<file path="config.mk">
export PLATFORM = asap7
export DESIGN_NAME = rd_steer_ctrl
export DESIGN_NICKNAME = d
export VERILOG_FILES = /design/src/rtl/rd_steer_pkg.sv /design/src/rtl/rd_skid2.sv /design/src/rtl/rd_steer_ctrl.sv
export SDC_FILE = /design/constraint.sdc
export NUM_CORES = 1
export LEC_CHECK = 0
export BUFFER_PORTS_ARGS = -buffer_cell BUFx2_ASAP7_75t_R
export CAP_MARGIN = 10
export CORE_UTILIZATION = 50
export CORNER = BC
export CTS_CLUSTER_SIZE = 12
export DETAILED_ROUTE_END_ITERATION = 16
export PLACE_DENSITY = 0.74
export SYNTH_ARGS = -nofsm -noshare
export SYNTH_HDL_FRONTEND = slang
export SYNTH_SLANG_ARGS = --single-unit
</file>
<file path="constraint.sdc">
# times in ps, capacitances in fF
create_clock -name readclk -period 210 [get_ports readclk]
set_clock_uncertainty 15 [all_clocks]
set_input_delay 21 -clock readclk [delete_from_list [all_inputs] [get_ports readclk]]
set_output_delay 21 -clock readclk [all_outputs]
set_load 2 [all_outputs]
</file>
<file path="src/rtl/rd_steer_pkg.sv">
// Shared types and default sizing for the capture-buffer read-side controller.
package rd_steer_pkg;

    // Default geometry: 2048 x 8-bit capture buffer unloaded across 8 lanes.
    localparam int DEPTH_DEF = 2048;
    localparam int AW_DEF    = 11;
    localparam int DW_DEF    = 8;
    localparam int LANES_DEF = 8;
    localparam int SW_DEF    = 3;

    // Lane select value held while no pass has been started.
    localparam logic [SW_DEF-1:0] SEL_RESET = 3'b111;

    // Controller phases; the encoding is also visible on the debug state port.
    typedef enum logic [1:0] {
        IDLE   = 2'd0,
        STREAM = 2'd1,
        DRAIN  = 2'd2,
        DONE   = 2'd3
    } state_e;

endpackage

</file>
<file path="src/rtl/rd_skid2.sv">
// Two-entry skid FIFO with flow-through: a word pushed into an empty FIFO is
// presented at the head in the same cycle, so a ready consumer sees no extra
// latency. Contents are discarded by flush.
module rd_skid2 #(
    parameter int DW = 8
) (
    input  logic          clk_i,
    input  logic          flush_i,
    input  logic          push_i,
    input  logic [DW-1:0] push_data_i,
    input  logic          pop_i,
    output logic [DW-1:0] head_data_o,
    output logic          head_valid_o,
    output logic [1:0]    count_o,
    output logic          empty_o
);

    logic [DW-1:0] e0_q;
    logic [DW-1:0] e1_q;
    logic [1:0]    cnt_q;
    logic          store;
    logic          deq;
    logic [1:0]    slot;

    assign empty_o      = (cnt_q == 2'd0);
    assign count_o      = cnt_q;
    assign head_valid_o = !empty_o || push_i;
    assign head_data_o  = !empty_o ? e0_q : (push_i ? push_data_i : '0);

    // A push that is consumed straight through the bypass never occupies a slot.
    assign store = push_i && !(empty_o && pop_i);
    assign deq   = pop_i && !empty_o;
    assign slot  = cnt_q - {1'b0, deq};

    // Shift-register storage: entry 0 is always the head.
    always_ff @(posedge clk_i) begin
        if (flush_i) begin
            cnt_q <= 2'd0;
            e0_q  <= '0;
            e1_q  <= '0;
        end else begin
            if (deq) e0_q <= e1_q;
            if (store && slot == 2'd0) e0_q <= push_data_i;
            if (store && slot == 2'd1) e1_q <= push_data_i;
            cnt_q <= cnt_q + {1'b0, store} - {1'b0, deq};
        end
    end

    // The issuer's credit accounting must never let a third word arrive.
    a_no_overflow: assert property (@(posedge clk_i) disable iff (flush_i)
        !(cnt_q == 2'd2 && push_i && !pop_i));

    // Nothing may be popped when nothing is presented.
    a_no_underflow: assert property (@(posedge clk_i) disable iff (flush_i)
        !(pop_i && !head_valid_o));

endmodule

</file>
<file path="src/rtl/rd_steer_ctrl.sv">
// Read-side unload controller: once the writer reports the buffer full, sweep
// port-B addresses 0..DEPTH-1 and steer each returned word round-robin across
// the output lanes. Handshake: a word moves when lane_valid && lane_ready at a
// rising edge; lane_valid never drops and lane_data/selectline never change
// while a presented word waits for lane_ready.
module rd_steer_ctrl
    import rd_steer_pkg::*;
#(
    parameter int DEPTH = DEPTH_DEF,
    parameter int AW    = AW_DEF,
    parameter int DW    = DW_DEF,
    parameter int LANES = LANES_DEF,
    parameter int SW    = SW_DEF
) (
    input  logic          readclk,
    input  logic          reset,
    input  logic          start,
    input  logic          lock,
    input  logic          full,
    output logic          enb,
    output logic [AW-1:0] addrb,
    input  logic [DW-1:0] doutb,
    output logic [DW-1:0] lane_data,
    output logic [SW-1:0] selectline,
    output logic          lane_valid,
    input  logic          lane_ready,
    output logic          ensteer,
    output logic          complete,
    output logic          busy,
    output logic [1:0]    state_dbg
);

    localparam logic [AW:0]   DEPTH_CNT = (AW+1)'(DEPTH);
    localparam logic [SW-1:0] SEL_INIT  = {SW{SEL_RESET[0]}};

    state_e        state_q, state_d;
    logic          enb_q, enb_d;
    logic [AW-1:0] addr_q, addr_d;
    logic [AW:0]   issue_q, issue_d;
    logic [AW:0]   out_q, out_d;
    logic [SW-1:0] sel_q, sel_d;
    logic          rvalid_q;

    logic [DW-1:0] head_data;
    logic          head_valid;
    logic [1:0]    skid_count;
    logic          skid_empty;
    logic          xfer;
    logic [2:0]    pending;
    logic          credit_ok;

    rd_skid2 #(.DW(DW)) u_skid (
        .clk_i        (readclk),
        .flush_i      (reset),
        .push_i       (rvalid_q),
        .push_data_i  (doutb),
        .pop_i        (xfer),
        .head_data_o  (head_data),
        .head_valid_o (head_valid),
        .count_o      (skid_count),
        .empty_o      (skid_empty)
    );

    assign xfer = head_valid && lane_ready;

    // Words that will still need a skid slot: the read on the RAM port, the
    // response returning now and the stored words, less the word leaving now.
    // Issuing only while this is below 2 keeps the skid from overflowing and
    // still sustains one word per cycle when lane_ready stays high.
    assign pending   = 3'(enb_q) + 3'(rvalid_q) + 3'(skid_count) - 3'(xfer);
    assign credit_ok = (pending < 3'd2);

    // Next-state: FSM transitions, read issue and lane steering.
    always_comb begin
        state_d = state_q;
        enb_d   = 1'b0;
        addr_d  = addr_q;
        issue_d = issue_q;
        out_d   = out_q;
        sel_d   = sel_q;
        if (xfer) begin
            out_d = out_q + (AW+1)'(1);
            sel_d = sel_q + SW'(1);
        end
        case (state_q)
            IDLE: begin
                if (start && lock && full) begin
                    state_d = STREAM;
                    addr_d  = '0;
                    issue_d = '0;
                    out_d   = '0;
                    sel_d   = '0;
                end
            end
            STREAM: begin
                if (issue_q == DEPTH_CNT) begin
                    state_d = DRAIN;
                end else if (lock && credit_ok) begin
                    enb_d   = 1'b1;
                    addr_d  = issue_q[AW-1:0];
                    issue_d = issue_q + (AW+1)'(1);
                end
            end
            DRAIN: begin
                if (out_d == DEPTH_CNT) state_d = DONE;
            end
            DONE: begin
                if (!start) state_d = IDLE;
            end
            default: state_d = IDLE;
        endcase
    end

    // State registers; a RAM response already in flight at reset is dropped.
    always_ff @(posedge readclk) begin
        if (reset) begin
            state_q  <= IDLE;
            enb_q    <= 1'b0;
            addr_q   <= '0;
            issue_q  <= '0;
            out_q    <= '0;
            sel_q    <= SEL_INIT;
            rvalid_q <= 1'b0;
        end else begin
            state_q  <= state_d;
            enb_q    <= enb_d;
            addr_q   <= addr_d;
            issue_q  <= issue_d;
            out_q    <= out_d;
            sel_q    <= sel_d;
            rvalid_q <= enb_q;
        end
    end

    assign enb        = enb_q;
    assign addrb      = addr_q;
    assign lane_data  = head_data;
    assign lane_valid = head_valid;
    assign selectline = sel_q;
    assign ensteer    = (state_q == STREAM) || (state_q == DRAIN);
    assign busy       = (state_q == STREAM) || (state_q == DRAIN);
    assign complete   = (state_q == DONE);
    assign state_dbg  = state_q;

    // Between passes nothing may be left waiting in the skid.
    a_idle_empty: assert property (@(posedge readclk) disable iff (reset)
        (state_q == IDLE) |-> skid_empty);

endmodule

</file>
Yosys cells after proc, flatten, opt, wreduce, memory -nomap -nowiden --
Cells that the tools add are included. Widths: inputs -> output; s select.
Operators by class: magnitude comparators 1, equality and inequality tests 12, add/subtract/negate cells 9, bitwise operators 1, muxes and demuxes 24, reduce and logical (&&, ||, !) cells 21
Operators by type and width (number):
- $mux 12 | 6
- $mux 11 | 3
- $mux 8 | 4
- $add 12x1->12 const B | 2
- $eq 12x12->1 const B | 2
- $pmux 12 s2 | 1
- $pmux 11 s2 | 1
- $ne 2x2->1 const B | 6
- $logic_and 1x1->1 | 9
- $mux 3 | 3
- $mux 2 | 4
- $pmux 2 s4 | 1
- $reduce_and 4->1 | 2
- $logic_not 2->1 | 3
- $eq 2x1->1 const B | 2
- $eq 2x2->1 const B | 2
- $reduce_bool 2->1 | 2
- $sub 2x1->2 | 2
- $add 2x2->3 | 1
- $add 3x1->3 const B | 1
- $lt 3x2->1 const B | 1
- $reduce_or 3->1 | 1
- $sub 3x1->3 | 1
- $add 1x1->2 | 1
- other kinds (5) | 7
Storage, ports and cells: flip-flop bits (word level) 60, word-level logic and storage cells 78, input bits 14, output and inout port bits 29

Depth between registers and ports, before layout --
Gate-level depths: netlist of run 1.
depth after elaboration 10, gate-level depth with buffers 8, mapped depth without buffers 6

Hierarchy --
From an unflattened synthesis of run 1, not the netlist that was laid out.
Unflattened totals: cells, all modules 352, area total of the unflattened synthesis 44.834 um^2
Modules (own cells, without submodules):
- rd_steer_ctrl | area an instance 29.583 um^2, cells each 229, sequential area each 12.247 um^2, times used 1
- rd_skid2 | area an instance 15.251 um^2, cells each 123, sequential area each 5.249 um^2, times used 1

Worst setup path after synthesis of run 1 --
Ideal clock, no wire load.
kind register -> register, start point reg issue_q[5], end point reg issue_q[11], buffers on the path 2, arrival 207.0 ps, library setup time 15.1 ps, cell stages (with the launch flop) 9, data required time 179.9 ps, path slack -27.1 ps, clock period less this slack 237.1 ps, cell sequence DFFHQNx1 > BUFx3 > AND4x1 > AND5x1 > AO211x2 > OA21x2 > BUFx3 > OA21x2 > OA21x2
Between the ends: longest elaborated chain between the ends 4, elaborated cells between the ends (all ways) 7, classes of those cells 1 x add/sub; 2 x eq/ne; 3 x mux; 1 x reduce/logical
RTL lines:
- start, declared | RTL line rd_steer_ctrl.sv:39 | logic [AW:0] issue_q, issue_d;
- start signal, assigned | RTL line rd_steer_ctrl.sv:128 | issue_q <= issue_d;
- $add 12x1->12 | RTL line rd_steer_ctrl.sv:101 | issue_d = issue_q + (AW+1)'(1);
- $mux 12 | RTL line rd_steer_ctrl.sv:98 | end else if (lock && credit_ok) begin
- $mux 12 | RTL line rd_steer_ctrl.sv:96 | if (issue_q == DEPTH_CNT) begin
- $pmux 12 s2 | RTL line rd_steer_ctrl.sv:85 | case (state_q)
Several ways; a longest one is shown, not always the timed one. The select of a mux whose other input is x is not followed. A chain may end at the register's enable or synchronous reset.

Worst setup path in the final report of run 1 --
start point reg rvalid_q, end point reg state_q[0], in the netlist state_dbg[0]
Between the ends: longest elaborated chain between the ends 6
RTL lines:
- start, declared | RTL line rd_steer_ctrl.sv:42 | logic rvalid_q;
- start signal, assigned | RTL line rd_steer_ctrl.sv:131 | rvalid_q <= enb_q;
- $logic_or 1x1->1 | RTL line rd_skid2.sv:27 | assign head_valid_o = !empty_o || push_i;
- $logic_and 1x1->1 | RTL line rd_steer_ctrl.sv:64 | assign xfer = head_valid && lane_ready;
- $mux 12 | RTL line rd_steer_ctrl.sv:81 | if (xfer) begin
- $eq 12x12->1 | RTL line rd_steer_ctrl.sv:105 | if (out_d == DEPTH_CNT) state_d = DONE;
- $ne 2x2->1 (no source line)
- $reduce_and 4->1 (no source line)
- end signal, assigned | RTL line rd_steer_ctrl.sv:125 | state_q <= state_d;
- end, declared | RTL line rd_steer_ctrl.sv:36 | state_e state_q, state_d;
No other way between the ends.

==> results of run 1 <==
## where the power goes
part	internal, mW	switching, mW	total (mW)	leakage [nW]
combinational	0.229	0.221	0.450	34.1
sequential	0.502	0.0252	0.527	9.77
clock	0.105	0.154	0.259	0.788
## area by class of cell
type	instances	area, um2
Timing Repair Buffer	131	11.6
Clock buffer	13	1.12
Inverter	37	1.65
Fill cell	489	31.5
Multi-Input combinational cell	231	24.9
Tap cell	70	2.04
Sequential cell	60	17.5
Clock inverter	1	0.0729
## path summary, 6_finish.rpt
check           start            to  cells after the start
min              lock           enb                      5
min reg2reg  addrb[3]      addrb[3]                      2
max reg2reg  rvalid_q  state_dbg[0]                      7
max          rvalid_q  state_dbg[0]                      7
## synthesized netlist by cell type
library cell / instances / area, um2
AND2x2: 14 / 1.22
AND3x1: 31 / 2.71
AND3x2: 1 / 0.102
AND4x1: 4 / 0.408
AND4x2: 1 / 0.117
AND5x1: 1 / 0.117
AO211x2: 1 / 0.233
AO21x1: 22 / 1.92
AO222x2: 1 / 0.175
AOI211x1: 9 / 1.57
AOI21x1: 4 / 0.467
BUFx2: 22 / 1.60
BUFx3: 6 / 0.525
BUFx6f: 2 / 0.292
DFFHQNx1: 60 / 17.5
INVx1: 36 / 1.57
INVx2: 1 / 0.0583
MAJx2: 1 / 0.131
NAND2x1: 30 / 2.62
NAND3x1: 1 / 0.160
NOR2x1: 5 / 0.437
NOR3x1: 2 / 0.321
OA211x2: 31 / 3.62
OA21x2: 6 / 0.612
OAI21x1: 20 / 2.33
OAI22x1: 1 / 0.146
OR2x2: 4 / 0.350
OR2x4: 1 / 0.117
OR2x6: 2 / 0.350
OR3x1: 16 / 1.40
OR3x4: 1 / 0.131
OR4x1: 8 / 0.816
OR4x2: 1 / 0.117
OR5x1: 3 / 0.350
XNOR2x2: 5 / 0.802
XOR2x2: 4 / 0.642
## through the flow
stage | util, % | TNS, ps | power, mW | setup slack [ps]
floorplan | - | -326 | 0.856 | -21.1
global placement | 60.4 | -37.2 | 0.964 | -4.49
detailed placement | 60.4 | -49.8 | 0.967 | -5.87
CTS | 64.1 | -87.0 | 1.23 | -9.02
global route | 65.1 | -317 | 1.27 | -16.7
finish | 65.1 | -219 | 1.24 | -12.6
## cell families after synthesis
group / synth area share, %
flops: 38.0
simple gates: 25.7
buf+inv: 8.80
fa+ha+maj: 0.285
compound gates: 24.1
xor+xnor: 3.13
## worst min-delay path: cells and delay by family
kind                   cells  cell delay [ps]
AOI/OAI and AO/OA          2               24
buffers and inverters      2               18
and+or+nand+nor            1               11
## metal layers
metal / track usage [%] / wire (um) / up-vias
M4: 2.66 / 74 / 33
M7: 0 / 0 / -
M5: 2.60 / 26 / 0
M1: - / - / 1465
M6: 0 / 0 / 0
M2: 18.6 / 352 / 1930
M3: 16.1 / 441 / 183
## sequential cells by signal, indices dropped and copies added, names as in the netlist
name,flops
state_dbg,2
u_skid.e0_q,8
issue_q,12
selectline,3
out_q,12
addrb,11
u_skid.e1_q,8
u_skid.count_o,2
enb,1
rvalid_q,1
## what timing repair did
action,CTS,global route
endpoints found under the hold margin,24,0
endpoints found under the setup margin,21,40
setup buffers,2,4
hold buffers,20,0
gates cloned,1,2
pin swaps,13,14
resized for setup,16,6
==> flow_summary.yaml, run 1 <==
run_status:
  status: "finished with violations"
  violations: "setup timing"
logic_synthesis:
  yosysSeqAreaShare_pct: 38.0
  synth_cells: 358
  yosys_warnings: 1
  avgSynthCellArea_um2: 0.129
  syn_area_um2: 46.1
  ys_types: 36
  yosys_register_bits: 60
  synthesis.nets: 372
floorplan:
  start_util_pct: 51.0
  die_x_um: 11.6
  row_count: 35
  io_pins: 43
  dieArea_um2: 134
  core_um2: 90.3
  die_h_um: 11.6
grt:
  grt_use_total_pct: 8.18
  grt-ovfl-total: 0
  grt_max_degree: 20
  grt_pass1_wl_um: 1480
  grt_pass1_vias: 3412
clocking:
  numCtsBuffers: 9
  cts-root-buf: "BUFx2"
  clkTransAtPathRegs_ps: 23
  clk_latency_ps: 44
  clock-sinks: 60
  cts_tree: "done"
  h-tree-depth: 3
  clock_path_buffers: 2
hold_path:
  hold_path_class: "in2reg"
finish:
  layout_common_cells: "BUFx2, BUFx3, DFFHQNx1"
  n_antenna_cell: 0
  drive_gt1_share_pct: 47.8
  final_cells: 543
  syn_to_final_growth_pct: 27.7
  final_common_cell: "BUFx2"
  fin_area_um2: 58.8
  final_nets: 484
timing:
  hold_viol: 0
  setup_viol: 31
  fmax_mhz: 4490
  slew_violations: 0
  rsz0062_at_grt: "true"
  worst_slack_ps: -12.6
  whs_ps: 2.08
  max_slew_margin_pct: 79.7
  min_period_ps: 223
  worst_slew_pin_slew_ps: 64.8
  finalCritPeriodShare_pct: 106
critical_path:
  cp_num_buf_inv: 1
  cp.arrival_ps: 241
  cpLargestDelayFamily: "simple AND/OR/NAND/NOR gates"
  crit_path_frequent_cell: "OR4x1"
  start_kind: "flip-flop"
  crit_type: "reg2reg"
  rrSetupSlack_ps: -13
  slowest_stage: "DFFHQNx1"
  worstPathMaxFanout: 10
  required_ps: 228
  crit_chain: "AND3x2, OR4x1, BUFx6f, OR3x1, AO222x2, OR4x1, AOI211x1"
  worst_path_largest_cell_delay_ps: 43
  end_kind: "flip-flop"
power:
  p_leak_nw: 44.6
  cellPowerDensity_nw_per_um2: 21000
  ir_worst_vdd_v: 0.00624
routing:
  vias: 3611
  first_pass_iters: 2
  wl_um: 894
  viasPerCell: 6.65
  wl_per_cell_um: 1.65
  drtAntennaViolNets: 0
  drt_iter0_markers: 96
  drc: 0
place:
  dp_hpwl_um: 620
  dp.cells: 500
  place_congestion: 0.560
  portBuffers: 42
  placed_area_um2: 54.5
run:
  cap_viol_max_count: 0
Power figures use the tool's default switching activity.
==> run 2, diff against run 1 <==
MAX_ROUTING_LAYER = M5   (was unset)
==> flow_summary.yaml, run 2 (synthesized netlist as in run 1, its figures left out) <==
critical_path:
  crit_path_frequent_cell: "OR4x1"
  cpLargestDelayFamily: "simple AND/OR/NAND/NOR gates"
  slowest_stage: "DFFHQNx1"
  r2r_start: "u_skid.count_o[0]"
  worstPathMaxFanout: 10
  crit_chain: "AND3x2, OR4x1, BUFx6f, OR3x1, AO222x2, OR4x1, AOI211x1"
  crit_end: "state_dbg[0]"
  cp.depth: 7
  crit_type: "reg2reg"
  cp_num_buf_inv: 1
  timing.rr.end: "state_dbg[0]"
  worst_path_largest_cell_delay_ps: 43
  worstRegToRegCells: 7
  start_kind: "flip-flop"
  rrSetupSlack_ps: -11
  crit_start: "u_skid.count_o[0]"
  required_ps: 229
  cp.arrival_ps: 240
  end_kind: "flip-flop"
place:
  pre_cts_ws_ps: -6.18
  dp_hpwl_um: 631
  place_congestion: 0.592
  portBuffers: 42
finish:
  final_common_cell: "BUFx2"
  final_nets: 486
  syn_to_final_growth_pct: 29.4
  drive_gt1_share_pct: 48.4
  final_util_pct: 66.0
  layout_common_cells: "BUFx2, BUFx3, DFFHQNx1"
  n_antenna_cell: 0
  n_fill_cell: 457
timing:
  slew_violations: 0
  min_period_ps: 221
  rsz0062_at_grt: "true"
  worst_slew_pin_slew_ps: 64.8
  worst_slack_ps: -10.9
  setup_viol: 30
  fmax_mhz: 4530
  max_slew_margin_pct: 79.7
  finalCritPeriodShare_pct: 105
  hold_viol: 0
floorplan:
  die_h_um: 11.6
  row_count: 35
  die_x_um: 11.6
  dieArea_um2: 134
  io_pins: 43
  core_um2: 90.3
  start_util_pct: 51.0
power:
  pwr-share-seq_pct: 40.5
  ir_worst_vdd_v: 0.00578
  p_leak_nw: 45.6
  p_sw_share_pct: 31.7
  clockPowerShare_pct: 25.0
  finalPower_mw: 1.30
  combPwrFrac_pct: 34.5
  switching_power_mw: 0.411
  internal_power_mw: 0.887
  cellPowerDensity_nw_per_um2: 21800
routing:
  wl_um: 895
  wl_m3_um: 439
  drt_iter0_markers: 59
  vias: 3586
  first_pass_iters: 3
  wl_per_cell_um: 1.64
  drc: 0
  viasPerCell: 6.56
  wl_m2_um: 353
  drtAntennaViolNets: 0
  m4WireLength_um: 71
grt:
  grt_use_total_pct: 10.9
  grt_pass1_vias: 3502
  grt_pass1_wl_um: 1500
  grt_max_degree: 20
  grt-ovfl-total: 0
clocking:
  numCtsBuffers: 9
  clk_latency_ps: 46
  h-tree-depth: 3
  cts-root-buf: "BUFx2"
  clock_path_buffers: 2
  cts_tree: "done"
  clock-sinks: 60
  clkTransAtPathRegs_ps: 24
hold_path:
  worstHoldStart: "start"
  hold_path_class: "in2reg"
run_status:
  violations: "setup timing"
  status: "finished with violations"
run:
  cap_viol_max_count: 0
[run 2: routing by layer]
layer | GRT usage (%) | part of all wire (%) | vias to the layer above
M1 | - | - | 1471
M5 | 3.28 | 3.4 | 0
M7 | - | 0 | -
M6 | - | 0 | 0
M2 | 18.8 | 39 | 1897
M3 | 16.9 | 49 | 186
M4 | 2.07 | 7.9 | 32
[run 2: cell type report]
class / count / area, um2 / area share (%)
multi-input combinational: 231 / 24.9 / 41.8
sequential: 60 / 17.5 / 29.4
timing repair buffer: 133 / 11.9 / 19.9
tap: 70 / 2.04 / 3.43
inverter: 37 / 1.65 / 2.76
clock buffer: 14 / 1.47 / 2.47
clock inverter: 2 / 0.146 / 0.245
[run 2: worst min-delay path, stage by stage]
cell and delay (ps):
BUFx2 10, BUFx2 13, NAND2x1 9, AOI21x1 7
OA21x2 16
[run 2: metrics by stage]
step | TNS [ps] | instances | cell area [um2] | hold slack (ps)
floorplan | -326 | 358 | 46.2 | 17.1
detailed placement | -64.6 | 499 | 54.4 | 24.4
CTS | -145 | 544 | 58.8 | 0.228
global route | -380 | 547 | 59.6 | 1.14
global placement | -38.6 | 499 | 54.4 | 24.8
finish | -204 | 547 | 59.6 | 2.14
[run 2: repair_timing]
item,4_1_cts,5_1_grt
pin swaps,13,8
endpoints found under the hold margin,24,1
endpoints found under the setup margin,27,44
cloned,2,1
setup buffers,7,1
hold buffers,20,1
resized for setup,17,9
[run 2: worst min path at each step]
stage | cells after the start | end
final | 5 | state_dbg[1]
after global routing | 5 | state_dbg[1]
after CTS | 5 | enb
after detailed placement | 2 | state_dbg[0]
after global placement | 2 | state_dbg[0]
after floorplan | 1 | u_skid.e1_q[0]
[run 2: power by group through the flow]
stage / Combinational [mW] / Sequential [mW] / Clock [mW]
finish: 0.449 / 0.526 / 0.325
CTS: 0.443 / 0.526 / 0.328
floorplan: 0.322 / 0.534 / 0
global route: 0.468 / 0.528 / 0.341
detailed placement: 0.419 / 0.544 / 0
global placement: 0.414 / 0.544 / 0
==> run 3, diff against run 2 <==
CELL_PAD_IN_SITES_DETAIL_PLACEMENT = 1   (was unset)
CELL_PAD_IN_SITES_GLOBAL_PLACEMENT = 1   (was unset)
CORE_UTILIZATION = 42   (was 50)
PLACE_DENSITY = unset   (was 0.74)
PLACE_DENSITY_LB_ADDON = 0.1   (was unset)
==> flow_summary.yaml, run 3 (synthesized netlist as in run 1, its figures left out) <==
run_status:
  status: "finished with violations"
  violations: "setup timing"
critical_path:
  cp.arrival_ps: 243
  worstPathMaxFanout: 6
  required_ps: 232
  end_kind: "flip-flop"
  crit_type: "reg2reg"
  start_kind: "flip-flop"
grt:
  grt_pass1_vias: 3615
  grt_pass1_wl_um: 1610
  grt_use_total_pct: 10.5
  grt-ovfl-total: 0
  grt_max_degree: 24
timing:
  rsz0062_at_grt: "true"
  fmax_mhz: 4520
  whs_ps: 4.73
  min_period_ps: 221
  finalCritPeriodShare_pct: 105
  hold_viol: 0
  setup_viol: 30
  slew_violations: 0
  worst_slack_ps: -11.0
  tns_ps: -241
  worst_slew_pin_slew_ps: 64.4
  max_slew_margin_pct: 79.9
clocking:
  clkTransAtPathRegs_ps: 21
  cts-root-buf: "BUFx2"
  clock_path_buffers: 2
  clock-sinks: 60
  numCtsBuffers: 9
  clk_latency_ps: 45
  h-tree-depth: 3
  cts_tree: "done"
power:
  clockPowerShare_pct: 22.1
  finalPower_mw: 1.24
  combPwrFrac_pct: 35.4
  internal_power_mw: 0.841
  switching_power_mw: 0.395
  ir_worst_vdd_v: 0.00944
  pwr-share-seq_pct: 42.5
  cellPowerDensity_nw_per_um2: 21000
  p_leak_nw: 44.5
  p_sw_share_pct: 32.0
routing:
  drtAntennaViolNets: 0
  drc: 0
  wl_um: 982
  vias: 3546
  viasPerCell: 6.42
  wl_per_cell_um: 1.78
  drt_iter0_markers: 95
  first_pass_iters: 2
floorplan:
  dieArea_um2: 156
  row_count: 38
  core_um2: 107
  die_h_um: 12.5
  start_util_pct: 43.1
  io_pins: 43
  die_x_um: 12.5
finish:
  layout_common_cells: "BUFx2, DFFHQNx1, BUFx3"
  n_fill_cell: 771
  fin_area_um2: 58.9
  multi_input_area_um2: 24.7
  layout.area.seq_um2: 17.5
  syn_to_final_growth_pct: 27.9
  final_nets: 486
  n_antenna_cell: 0
  drive_gt1_share_pct: 47.7
  final_common_cell: "BUFx2"
  final_util_pct: 55.1
hold_path:
  hold_path_class: "in2reg"
place:
  placed_area_um2: 54.5
  portBuffers: 42
  place_congestion: 0.544
  dp_hpwl_um: 690
run:
  cap_viol_max_count: 0
## run 3: changes by cell type in the layout (fill, tap and decap cells not counted), sizes merged
cell  previous run  this run
INV             39        38
## run 3: final timing paths
check	slack, ps	cells after the start	end	startpoint
setup / recovery	-11	9	issue_q[3]	rvalid_q
hold / removal	5	5	state_dbg[1]	start
setup reg to reg	-11	9	issue_q[3]	rvalid_q
hold reg to reg	37	2	addrb[0]	addrb[0]
## run 3: timing repair
action                                  CTS  global route
setup buffers                             6             3
endpoints found under the setup margin   15            43
endpoints found under the hold margin    24             1
resized for setup                         8            10
pin swaps                                24             8
hold buffers                             21             1
gates cloned                              2             2
## run 3: power by group through the flow
| stage | Clock [mW] | Sequential, mW | Combinational (mW) |
|---|---|---|---|
| 6_report | 0.274 | 0.525 | 0.437 |
| 3_3_place_gp | 0 | 0.544 | 0.408 |
| 2_1_floorplan | 0 | 0.534 | 0.322 |
| 4_1_cts | 0.278 | 0.526 | 0.432 |
| 3_5_place_dp | 0 | 0.544 | 0.411 |
| 5_1_grt | 0.293 | 0.528 | 0.458 |
## run 3: layer usage
metal	GRT usage, %	vias to the layer above	share of wire (%)	wire length, um
M7	-	-	0	0
M3	16.6	118	51	500
M6	-	0	0	0
M5	3.38	0	3.6	35
M4	1.88	39	5.4	53
M2	17.3	1919	40	392
M1	-	1470	-	-
## run 3: final cells by class
type | count | area share [%]
Timing Repair Buffer | 133 | 19.6
Tap cell | 76 | 3.76
Sequential cell | 60 | 29.7
Clock buffer | 14 | 2.08
Clock inverter | 1 | 0.124
Inverter | 37 | 2.80
Multi-Input combinational cell | 231 | 41.9
## run 3: metrics by stage
step / instances / setup WS, ps
after floorplan: 358 / -21.1
after global placement: 503 / -4.96
after detailed placement: 503 / -6.54
after CTS: 547 / -10.5
after global routing: 552 / -17.0
final: 552 / -11.0
## run 3: worst max-delay path, cell delays in order, from the launching register on
cell,delay (ps)
DFFHQNx1,41
BUFx3,18
BUFx6f,13
AND4x2,24
OAI21x1,8
AO211x2,20
OA21x2,24
BUFx6f,18
OAI21x1,9
OA211x2,19
